**src/rtl/pc_sequencer.sv**
```systemverilog
// pc_sequencer: sequence counter, T0..T15 decode and PC INR/LD/CLR control for the basic-computer cycle.
// Define INTR_EN to build the interrupt cycle (R flag, RT0..RT2); otherwise R and PC_CLR stay 0.
module pc_sequencer #(
  parameter int unsigned SC_W    = 4,
  parameter logic [11:0] INT_VEC = 12'h000
) (
  input  logic                  CLK,
  input  logic                  CLR,
  input  logic [15:0]           IR,
  input  logic                  AC_SIGN,
  input  logic                  AC_ZERO,
  input  logic                  E_ZERO,
  input  logic                  DR_ZERO,
  input  logic                  FGI,
  input  logic                  FGO,
  output logic [(1<<SC_W)-1:0]  T,
  output logic [SC_W-1:0]       SC,
  output logic                  RUN,
  output logic                  IR_LD,
  output logic                  AR_LD_PC,
  output logic                  PC_INR,
  output logic                  PC_LD,
  output logic                  PC_CLR,
  output logic                  IEN,
  output logic                  R
);

  localparam int unsigned T_W = 1 << SC_W;

  typedef enum logic [1:0] {
    K_MRI,
    K_RRI,
    K_IO
  } kind_e;

  logic [SC_W-1:0] sc_q, sc_d;
  logic            run_q, run_d;
  logic            ien_q, ien_d;
  logic [T_W-1:0]  t_dec;
  logic [7:0]      d;
  logic            ind;
  logic            r_cyc;
  kind_e           kind;

  logic ar_ld, ir_ld, inr_req, ld_req, clr_req, sc_clr;

  // INT_VEC is applied by the PC itself; IR[11:10] and IR[5] carry no control meaning here.
  logic unused_bits;
  assign unused_bits = ^{INT_VEC, IR[11:10], IR[5]};

  assign ind = IR[15];

  always_comb begin
    t_dec       = '0;
    t_dec[sc_q] = 1'b1;
  end

  always_comb begin
    d           = '0;
    d[IR[14:12]] = 1'b1;
  end

  always_comb begin
    if (!d[7])    kind = K_MRI;
    else if (ind) kind = K_IO;
    else          kind = K_RRI;
  end

`ifdef INTR_EN
  logic r_q, r_d;
  assign r_cyc = r_q;
`else
  assign r_cyc = 1'b0;
`endif

  always_comb begin
    sc_d    = sc_q;
    run_d   = run_q;
    ien_d   = ien_q;
    ar_ld   = 1'b0;
    ir_ld   = 1'b0;
    inr_req = 1'b0;
    ld_req  = 1'b0;
    clr_req = 1'b0;
    sc_clr  = 1'b0;

    if (run_q) begin
      if (r_cyc) begin
        if (t_dec[1]) clr_req = 1'b1;
        if (t_dec[2]) begin
          inr_req = 1'b1;
          ien_d   = 1'b0;
          sc_clr  = 1'b1;
        end
      end else begin
        if (t_dec[0]) ar_ld = 1'b1;
        if (t_dec[1]) begin
          ir_ld   = 1'b1;
          inr_req = 1'b1;
        end
        if (t_dec[3]) begin
          case (kind)
            K_RRI: begin
              // OR of all satisfied skips: one increment however many conditions hold
              inr_req = (IR[4] & ~AC_SIGN) | (IR[3] & AC_SIGN) |
                        (IR[2] & AC_ZERO)  | (IR[1] & E_ZERO);
              if (IR[0]) run_d = 1'b0;
              sc_clr = 1'b1;
            end
            K_IO: begin
              inr_req = (IR[9] & FGI) | (IR[8] & FGO);
              if (IR[7]) ien_d = 1'b1;
              if (IR[6]) ien_d = 1'b0;
              sc_clr = 1'b1;
            end
            default: ;
          endcase
        end
        if (t_dec[4] && d[4]) begin
          ld_req = 1'b1;
          sc_clr = 1'b1;
        end
        if (t_dec[4] && d[3]) sc_clr = 1'b1;
        if (t_dec[5] && d[5]) begin
          ld_req = 1'b1;
          sc_clr = 1'b1;
        end
        if (t_dec[5] && (d[0] || d[1] || d[2])) sc_clr = 1'b1;
        if (t_dec[6] && d[6]) begin
          inr_req = DR_ZERO;
          sc_clr  = 1'b1;
        end
      end
      sc_d = sc_clr ? '0 : sc_q + SC_W'(1);
    end
  end

`ifdef INTR_EN
  always_comb begin
    r_d = r_q;
    if (run_q) begin
      if (r_q && t_dec[2])
        r_d = 1'b0;
      else if (!r_q && !(t_dec[0] || t_dec[1] || t_dec[2]) && ien_q && (FGI || FGO))
        r_d = 1'b1;
    end
  end

  always_ff @(posedge CLK or negedge CLR) begin
    if (!CLR) r_q <= 1'b0;
    else      r_q <= r_d;
  end
`endif

  always_ff @(posedge CLK or negedge CLR) begin
    if (!CLR) begin
      sc_q  <= '0;
      run_q <= 1'b1;
      ien_q <= 1'b0;
    end else begin
      sc_q  <= sc_d;
      run_q <= run_d;
      ien_q <= ien_d;
    end
  end

  // Controls are held low while reset is asserted, even though T0 is decoded.
  assign AR_LD_PC = CLR & ar_ld;
  assign IR_LD    = CLR & ir_ld;
  assign PC_LD    = CLR & ld_req;
  assign PC_CLR   = CLR & clr_req;
  assign PC_INR   = CLR & inr_req & ~ld_req & ~clr_req;

  assign T   = t_dec;
  assign SC  = sc_q;
  assign RUN = run_q;
  assign IEN = ien_q;
  assign R   = r_cyc;

endmodule

```
**config.mk**
```make
export PLATFORM = ihp-sg13g2
export DESIGN_NAME = pc_sequencer
export DESIGN_NICKNAME = d
export VERILOG_FILES = /design/src/rtl/pc_sequencer.sv
export SDC_FILE = /design/constraint.sdc
export NUM_CORES = 1
export LEC_CHECK = 0
export BUFFER_PORTS_ARGS = -buffer_cell sg13g2_buf_2
export CAP_MARGIN = 20
export CORE_AREA = 24 24 87 90
export CTS_BUF_LIST = sg13g2_buf_8 sg13g2_buf_16
export DETAILED_ROUTE_END_ITERATION = 8
export DIE_AREA = 0 0 111 114
export PLACE_DENSITY_LB_ADDON = 0.2
export SKIP_LAST_GASP = 1
export SLEW_MARGIN = 20
export SYNTH_ARGS = -nofsm -noshare
export SYNTH_HDL_FRONTEND = slang
export SYNTH_SLANG_ARGS = --single-unit
```
**constraint.sdc**
```tcl
create_clock -name CLK -period 1.1 [get_ports CLK]
set_input_delay 0.165 -clock CLK [delete_from_list [all_inputs] [get_ports CLK]]
set_output_delay 0.165 -clock CLK [all_outputs]
set_load 0.01 [all_outputs]
```
==> results of run 1 <==
## kinds of logic (layout without fill, tap and decap cells)
kind of cell              Yosys count  count (layout)  share of synthesized area (%)
AOI/OAI and AO/OA                  14              14                           13.2
xor gates and xnor gates            3               3                           3.95
buffers and inverters              11              75                           13.7
DFF                                 6               6                           26.7
other                               1               2                          0.659
and+or+nand+nor                    49              49                           41.8
## worst max path at each step
stage          startpoint     end  slack (ps)
3_3_place_gp        SC[0]  PC_INR          30
4_1_cts            IR[14]  PC_INR         -40
6_report           IR[14]  PC_INR          -5
2_1_floorplan       SC[1]  PC_INR          40
5_1_grt             SC[0]  PC_INR         -70
3_5_place_dp        SC[0]  PC_INR           2
## timing repair
action / CTS / global route
endpoints found under the setup margin: 5 / 8
hold buffers: 0 / 0
gates resized for setup: 6 / 4
setup buffers: 2 / 3
pin swaps: 3 / 6
endpoints found under the hold margin: 0 / 0
## power breakdown
| group | internal [µW] | total, µW | switching (µW) |
|---|---|---|---|
| combinational | 27.8 | 51.4 | 23.6 |
| sequential | 281 | 281 | 0.149 |
| clock | 200 | 259 | 59.2 |
| total | 509 | 592 | 82.9 |
## per-layer routing
metal / part of all wire (%) / vias to the layer above
Metal3: 49 / 0
Metal5: 0 / -
Metal1: - / 422
Metal4: 0 / 0
Metal2: 51 / 340
## placed cells by master, fill, tap and decap left out, types with 3 or more instances in the layout
cell,synthesis,routed
buf_2,0,51
buf_1,2,14
nor2_1,11,11
nand2_1,10,9
nor3_1,10,9
o21ai_1,7,7
buf_8,2,5
inv_1,4,4
nand2b_1,4,4
dfrbpq_1,6,3
dfrbpq_2,0,3
nor4_2,1,3
nor3_2,2,3
a221oi_1,3,3
a21oi_1,3,3
## cell usage after synthesis, drive strengths merged
cell	count
xor2	2
nor4	3
tielo	1
dfrbpq	6
nand3b	1
nor2b	2
or4	1
a22oi	1
or2	1
o21ai	7
a221oi	3
and3	1
xnor2	1
buf	6
nand2	11
inv	5
nor3	12
nand2b	5
nor2	11
nand3	1
a21oi	3
## area by class of cell
type / count / area [µm²]
Fill cell: 262 / 2100
Tie cell: 2 / 14.5
Timing Repair Buffer: 67 / 611
Multi-Input combinational cell: 66 / 682
Clock buffer: 3 / 70.8
Sequential cell: 6 / 299
Inverter: 5 / 29.0
## through the flow
step           std cells  setup TNS (ps)  hold slack [ps]
6_report             149           -7.42              176
5_1_grt              149            -277              173
4_1_cts              146           -55.5              173
3_5_place_dp         141               0              281
3_3_place_gp         141               0              270
2_1_floorplan         85               0              237
## worst reg2reg max path, stage delays in order (launching register included)
cell and delay, ps:
dfrbpq_2 210, buf_8 80, buf_1 70, or2_2 80, o21ai_1 50, a221oi_1 140, buf_2 130, a21oi_1 70
o21ai_1 90
## sequential cells by signal, summed over array words and instances (netlist names)
register,flops
SC,4
RUN,1
IEN,1
==> metrics.cfg, run 1 <==
[sta]
finalSetupViolCount = 2
fin_ws_ps = -5.08
relSlewSlack_pct = 94.2
fin_skew_ps = 0.257
tightest_slew_ps = 146
period_needed_ps = 1110
drv_fanout = 0
final_hold_viol_count = 0
rsz0062_at_grt = yes
fin_crit_sh_pct = 100
fmax_mhz = 905
final_max_slew_viol_count = 0

[drt]
drt-vias-per-instance = 5.11
metal3WireLength_um = 1800
routed_wl_um = 3660
ant_nets = 0
initialDrtViolationCount = 34
vias = 762
wl_per_cell_um = 24.6
wl_metal2_um = 1860
drc = 0
dr.pass1.iters = 3
metal4_length_um = 0

[pwr]
p_per_area_nw_per_um2 = 346
total_leakage_power_uw = 0.138
fin_total_pwr_uw = 592
peakVddDrop_mv = 3.47

[yosys]
synth_top_area_share_pct = 26.7
ys_warn_count = 1
ys_ff_latch = 6
syn_avg_cell_area_um2 = 13.1
yosysSeqAreaShare_pct = 26.7
netlist_area_um2 = 1100
synthCells = 84
synth.distinct_cells = 29
synth_top_area_cell = dfrbpq_1
synth_area_leaders = dfrbpq_1 (27%), nor3_1 (8.2%), nor2_1 (7.2%)

[placed_design]
pre_cts_slack_ps = 2.14
dpl-instance-area_um2 = 1540
place.port_buffers = 46
hpwlAfterDp_um = 3180
routabilityCongestion = 0.572

[hold_path]
whs_path_depth = 2
min_path_type = input port to register
min_to = IEN
min_from = IR[6]

[worst_setup_path]
crit_slowest_cell = or4_2
cp.buffers_inverters = 2
path_class = input port to output pin
reg2reg_to = SC[2]
cpMostUsedCell = buf_2
worst-r2r-setup-slack_ps = 40
cp.depth = 7
slowest_delay_ps = 250
arrival_ps = 940
cp_cell_sequence = buf_2 -> nand3_1 -> or4_2 -> a221oi_1 -> nor3_1 -> nor2_1 -> buf_2
reg2reg_depth = 8
cp-end-kind = output pin
crit_fanout = 4
critPathRequiredTime_ps = 940
cp_top_family = simple AND/OR/NAND/NOR gates
r2r_start = SC[0]
startpoint_type = input port

[cells_and_area]
finalInstanceArea_um2 = 1710
finish.utilization_pct = 44.9
drive_gt1_share_pct = 47.7
areaGrowthSynthToFinish_pct = 55.0
antenna_cells = 0
nets = 175

[floorplan]
die_w_um = 111
die_area_um2 = 12700
pin_count = 52
taps = 0
die_h_um = 114
initial_core_util_pct = 29.0
num_rows = 16
coreArea_um2 = 3800

[cts]
clk_root_buffer_cell = buf_8
clkTransAtPathRegs_ps = 20
clk_latency_ps = 120
cts_buffer_depth = 2
htree_levels = 1
cts_tree = done
cts_sinks = 6
cts_buffers = 3

[grt]
grtUsagemetal2_pct = 9.29
grt_overflow = 0
grt_pass1_wl_um = 5490
gr-max-usage-layer = Metal2
grt_pass1_vias = 837
grtUsagemetal3_pct = 7.05
grt_use_total_pct = 4.02
grt_use_metal4_pct = 0
grt_max_degree = 9
antenna_found_initial = 0

[outcome]
status = complete, but fails checks
violations = setup timing

[flow_run]
drv_cap = 0

(Power assumes the default switching activity.)
==> run 2, diff against run 1 <==
--- a/config.mk
+++ b/config.mk
@@ -11,7 +11,7 @@
 export CTS_BUF_LIST = sg13g2_buf_8 sg13g2_buf_16
 export DETAILED_ROUTE_END_ITERATION = 8
 export DIE_AREA = 0 0 111 114
-export PLACE_DENSITY_LB_ADDON = 0.2
+export PLACE_DENSITY_LB_ADDON = 0.25
 export SKIP_LAST_GASP = 1
 export SLEW_MARGIN = 20
 export SYNTH_ARGS = -nofsm -noshare
==> constraint.sdc (replaced) <==
create_clock -name CLK -period 0.93 [get_ports CLK]
set_input_delay 0.1395 -clock CLK [delete_from_list [all_inputs] [get_ports CLK]]
set_output_delay 0.1395 -clock CLK [all_outputs]
set_load 0.01 [all_outputs]
==> run 2 against run 1 <==
Against the previous run: the run still ends with setup timing unresolved; via count rose by 9.8%; design area rose by 13%; final cell count rose by 13%; sequential power rose by 19%; critical path depth fell by 1; die area did not move; utilization rose by 5.7 points; first-iteration DRC count fell by 12%; combinational power rose by 33%; critical endpoint unchanged; largest power group unchanged; highest routed layer is now Metal4.
==> metrics.cfg, run 2 (same netlist as run 1, synthesis figures left out) <==
[cells_and_area]
most-common-layout-cells = buf_2 (56), buf_1 (24), nand2_1 (9)  ; was buf_2 (51), buf_1 (14), nor2_1 (11)
largest_reg_flops = 4  ; unchanged
areaGrowthSynthToFinish_pct = 74.6  ; was 55.0%
antenna_cells = 0  ; unchanged
layout.cells.non_filler = 168  ; was 149
drive_gt1_share_pct = 52.4  ; was 47.7%
nets = 193  ; was 175
layout_commonest_cell = buf_2  ; unchanged

[grt]
grt_overflow = 0  ; unchanged
grt_use_total_pct = 4.18  ; was 4.02%
grt_pass1_vias = 801  ; was 837
grt_pass1_wl_um = 5560  ; was 5490 µm
antenna_found_initial = 0  ; unchanged
grt_max_degree = 9  ; unchanged

[worst_setup_path]
path_class = register to output pin  ; was input port to output pin
critPathRequiredTime_ps = 790  ; was 940 ps
worst-r2r-setup-slack_ps = -80  ; was 40 ps
slowest_delay_ps = 220  ; was 250 ps
r2r_start = SC[0]  ; unchanged
crit_slowest_cell = or4_2  ; unchanged
reg2reg_to = SC[1]  ; was SC[2]
cp.buffers_inverters = 1  ; was 2
cp_top_family = simple AND/OR/NAND/NOR gates  ; unchanged
cp-end-kind = output pin  ; unchanged
crit_fanout = 5  ; was 4
reg2reg_depth = 8  ; unchanged
startpoint_type = register  ; was input port
cp_cell_sequence = nand2_2 -> or4_2 -> a221oi_1 -> nor3_1 -> nor2_1 -> buf_2  ; was buf_2 -> nand3_1 -> or4_2 -> a221oi_1 -> nor3_1 -> nor2_1 -> buf_2
arrival_ps = 930  ; was 940 ps

[sta]
tightest_slew_ps = 155  ; was 146 ps
final_hold_viol_count = 0  ; unchanged
fin_crit_sh_pct = 115
fin_ws_ps = -136  ; was -5.08 ps
setup-tns-final_ps = -1060  ; was -7.42 ps
relSlewSlack_pct = 93.8  ; was 94.2%
finalSetupViolCount = 18  ; was 2
period_needed_ps = 1070
fin_skew_ps = 1.55  ; was 0.257 ps
rsz0062_at_grt = yes  ; unchanged
fmax_mhz = 938
drv_fanout = 0  ; unchanged
whs_ps = 148  ; was 176 ps
final_max_slew_viol_count = 0  ; unchanged

[cts]
cts_sinks = 6  ; unchanged
cts_tree = done  ; unchanged
hold_buffers = 0  ; unchanged
clk_root_buffer_cell = buf_8  ; unchanged
htree_levels = 1  ; unchanged
clk_latency_ps = 120  ; about the same
clkTransAtPathRegs_ps = 20  ; about the same
cts_buffer_depth = 2  ; unchanged
cts_buffers = 3  ; unchanged

[floorplan]
initial_core_util_pct = 29.0  ; unchanged
die_h_um = 114  ; unchanged
taps = 0  ; unchanged
die_area_um2 = 12700  ; unchanged
die_w_um = 111  ; unchanged
pin_count = 52  ; unchanged
num_rows = 16  ; unchanged
coreArea_um2 = 3800  ; unchanged

[placed_design]
place.port_buffers = 46  ; unchanged
routabilityCongestion = 0.512  ; was 0.572
hpwlAfterDp_um = 3230  ; was 3180 µm
pre_cts_slack_ps = -98.9  ; was 2.14 ps
placedCellCount = 146  ; was 141

[pwr]
total_leakage_power_uw = 0.130  ; was 0.138 µW
p_per_area_nw_per_um2 = 377  ; was 346 nW/µm²
peakVddDrop_mv = 0.680  ; was 3.47 mV

[hold_path]
min_to = IEN  ; unchanged
min_path_type = input port to register  ; unchanged
whs_path_depth = 2  ; unchanged
min_from = IR[6]  ; unchanged

[drt]
vias = 837  ; was 762
drc = 0  ; unchanged
dr.pass1.iters = 4  ; was 3
drt-vias-per-instance = 4.98  ; was 5.11
routed_wl_um = 4010  ; was 3660 µm
ant_nets = 0  ; unchanged
wl_per_cell_um = 23.9  ; was 24.6 µm
initialDrtViolationCount = 30  ; was 34

[flow_run]
drv_cap = 0  ; unchanged

[outcome]
violations = setup timing  ; unchanged
status = complete, but fails checks  ; unchanged

-- run 2: cell count changes in the layout (fill, tap and decap cells not counted), moves of 2 or more --
cell	previous run	this run
nor2_1	11	7
buf_2	51	56
buf_4	0	2
nor2_2	0	4
nor3_1	9	7
buf_1	14	24
nor3_2	3	5
-- run 2: worst max-delay path by stage --
stage	from	to	slack [ps]	depth (start not counted)
6_report	SC[0]	PC_INR	-140	6
5_1_grt	SC[0]	PC_INR	-200	6
4_1_cts	SC[0]	PC_INR	-150	6
3_5_place_dp	IR[12]	PC_INR	-100	7
3_3_place_gp	IR[12]	PC_INR	-90	7
2_1_floorplan	SC[1]	PC_INR	-50	6
-- run 2: area by class of cell --
class / count / area, µm²
clock buffers: 3 / 70.8
clock inverters: 1 / 5.44
fillers: 239 / 1880
inverters: 5 / 29.0
multi-input cells: 66 / 720
flip-flops and latches: 6 / 301
tie cells: 2 / 14.5
repair buffers: 85 / 782
-- run 2: what timing repair did --
| action | 4_1_cts | 5_1_grt |
|---|---|---|
| setup buffers | 10 | 10 |
| endpoints found under the setup margin | 21 | 24 |
| gates resized for setup | 6 | 21 |
| hold endpoints to repair | 0 | 0 |
| pin swaps | 2 | 6 |
-- run 2: power by group --
group          switching [µW]  internal (µW)  total, µW
clock network            83.2            240        323
registers               0.193            333        333
logic                    29.7           38.5       68.2
-- run 2: routing by layer --
layer   vias up  GRT usage, %  wire (µm)
Metal5        -             0          0
Metal4        0             0         34
Metal3       14          5.12       1360
Metal2      362          12.7       2610
Metal1      461             -          -
-- run 2: metrics by stage --
step                area, µm²  utilization [%]  total power, µW
global route             1920             50.6              749
finish                   1920             50.6              724
global placement         1580             41.6              396
CTS                      1750             46.1              721
floorplan                1140                -              356
detailed placement       1580             41.6              397
==> run 3, diff against run 2 <==
--- a/config.mk
+++ b/config.mk
@@ -11,6 +11,7 @@
 export CTS_BUF_LIST = sg13g2_buf_8 sg13g2_buf_16
 export DETAILED_ROUTE_END_ITERATION = 8
 export DIE_AREA = 0 0 111 114
+export MAX_ROUTING_LAYER = Metal4
 export PLACE_DENSITY_LB_ADDON = 0.25
 export SKIP_LAST_GASP = 1
 export SLEW_MARGIN = 20
==> run 3 against run 2 <==
Against the previous run: combinational power is essentially flat; maximum frequency is essentially flat; the run still ends with setup timing unresolved; design area is the same; clock power hardly changed; largest power group unchanged; utilization unchanged; highest routed layer unchanged; total power barely moved; global-route usage up 1.7 points; critical endpoint unchanged; sequential share of layout area unchanged; final cell count unchanged; hold slack about the same; first-iteration DRC count increased by 40%; non-clock buffer count unchanged.
==> metrics.cfg, run 3 (same netlist as run 1, synthesis figures left out) <==
[sta]
fin_ws_ps = -136  ; about the same
tightest_slew_ps = 150  ; was 155 ps
final_hold_viol_count = 0  ; unchanged
fin_crit_sh_pct = 115  ; about the same
relSlewSlack_pct = 94.0  ; was 93.8%
drv_fanout = 0  ; unchanged
final_max_slew_viol_count = 0  ; unchanged
fmax_mhz = 938  ; about the same
finalSetupViolCount = 18  ; unchanged
setup-tns-final_ps = -1100  ; was -1060 ps
fin_skew_ps = 1.57  ; was 1.55 ps
period_needed_ps = 1070  ; about the same
rsz0062_at_grt = yes  ; unchanged

[worst_setup_path]
cp-end-kind = output pin  ; unchanged
path_class = register to output pin  ; unchanged
crit_fanout = 5  ; unchanged
arrival_ps = 930  ; about the same
critPathRequiredTime_ps = 790  ; about the same
startpoint_type = register  ; unchanged

[floorplan]
coreArea_um2 = 3800  ; unchanged
die_area_um2 = 12700  ; unchanged
die_w_um = 111  ; unchanged
initial_core_util_pct = 29.0  ; unchanged
taps = 0  ; unchanged
num_rows = 16  ; unchanged
die_h_um = 114  ; unchanged
pin_count = 52  ; unchanged

[drt]
routed_wl_um = 4020  ; was 4010 µm
ant_nets = 0  ; unchanged
drt-vias-per-instance = 4.95  ; was 4.98
initialDrtViolationCount = 42  ; was 30
dr.pass1.iters = 4  ; unchanged
wl_per_cell_um = 23.9  ; about the same
vias = 831  ; was 837
drc = 0  ; unchanged

[cts]
clkTransAtPathRegs_ps = 20  ; about the same
hold_buffers = 0  ; unchanged
cts_buffer_depth = 2  ; unchanged
clk_latency_ps = 120  ; about the same
htree_levels = 1  ; unchanged
cts_sinks = 6  ; unchanged
cts_tree = done  ; unchanged
cts_buffers = 3  ; unchanged
clk_root_buffer_cell = buf_8  ; unchanged

[outcome]
status = complete, but fails checks  ; unchanged
violations = setup timing  ; unchanged

[cells_and_area]
drive_gt1_share_pct = 52.4  ; unchanged
antenna_cells = 0  ; unchanged
layout.cells.non_filler = 168  ; unchanged
seq_area_um2 = 301  ; unchanged
finish.utilization_pct = 50.6  ; unchanged
multi_input_area_um2 = 720  ; unchanged
largest_reg_flops = 4  ; unchanged
nFillCells = 239  ; unchanged
nets = 193  ; unchanged
areaGrowthSynthToFinish_pct = 74.6  ; unchanged
layout_commonest_cell = buf_2  ; unchanged
most-common-layout-cells = buf_2 (56), buf_1 (24), nand2_1 (9)  ; unchanged

[placed_design]
routabilityCongestion = 0.633  ; was 0.512
hpwlAfterDp_um = 3230  ; unchanged
place.port_buffers = 46  ; unchanged
pre_cts_slack_ps = -98.9  ; unchanged
placedCellCount = 146  ; unchanged

[grt]
grt_pass1_vias = 802  ; was 801
grt_use_total_pct = 5.84  ; was 4.18%
antenna_found_initial = 0  ; unchanged
grt_pass1_wl_um = 5560  ; unchanged
grt_max_degree = 9  ; unchanged
grt_overflow = 0  ; unchanged

[flow_run]
drv_cap = 0  ; unchanged

[pwr]
p_per_area_nw_per_um2 = 376  ; was 377 nW/µm²
peakVddDrop_mv = 0.675  ; was 0.680 mV
total_leakage_power_uw = 0.130  ; unchanged

[hold_path]
min_path_type = input port to register  ; unchanged

-- run 3: report_power, final --
group	switching [µW]	internal, µW	total [µW]
combinational	29.4	38.5	67.9
clock	83.2	240	323
sequential	0.193	333	333
-- run 3: layout make-up --
type	instances	share of cell area (%)
sequential	6	15.7
clock inverter	1	0.283
timing repair buffer	85	40.7
multi-input combinational	66	37.5
tie	2	0.755
inverter	5	1.51
clock buffer	3	3.68
-- run 3: final timing paths --
path / start / end / slack, ps / cells past startpoint
worst max-delay path: SC[0] / PC_INR / -140 / 6
worst max register to register: SC[0] / SC[1] / -80 / 8
max in group asynchronous: CLR / SC[1] / 640 / 1
min in group asynchronous: CLR / SC[2] / 260 / 1
worst min-delay path: IR[6] / IEN / 150 / 2
worst min register to register: IEN / IEN / 280 / 2
-- run 3: repair_timing --
action	4_1_cts	5_1_grt
setup buffers	10	10
pin swaps	2	6
setup endpoints to repair	21	24
gates resized for setup	6	21
-- run 3: critical path, stage by stage (launching register included) --
cell and delay, ps:
dfrbpq_2 210, nand2_2 60, or4_2 210, a221oi_1 100, nor3_1 60, nor2_1 60
buf_2 100
-- run 3: through the flow --
stage	power [µW]	instance area [µm²]	hold slack (ps)
after floorplan	356	1140	211
after global placement	396	1580	272
after detailed placement	397	1580	277
after CTS	721	1750	147
after global routing	749	1920	155
final	724	1920	148
-- run 3: metal layers --
layer | GRT usage (%) | vias to the layer above | wire (µm) | share of wire [%]
Metal5 | - | - | 0 | 0
Metal4 | 0 | 0 | 14 | 0.35
Metal3 | 5.12 | 6 | 1370 | 34
Metal2 | 12.6 | 365 | 2640 | 66
Metal1 | - | 460 | - | -
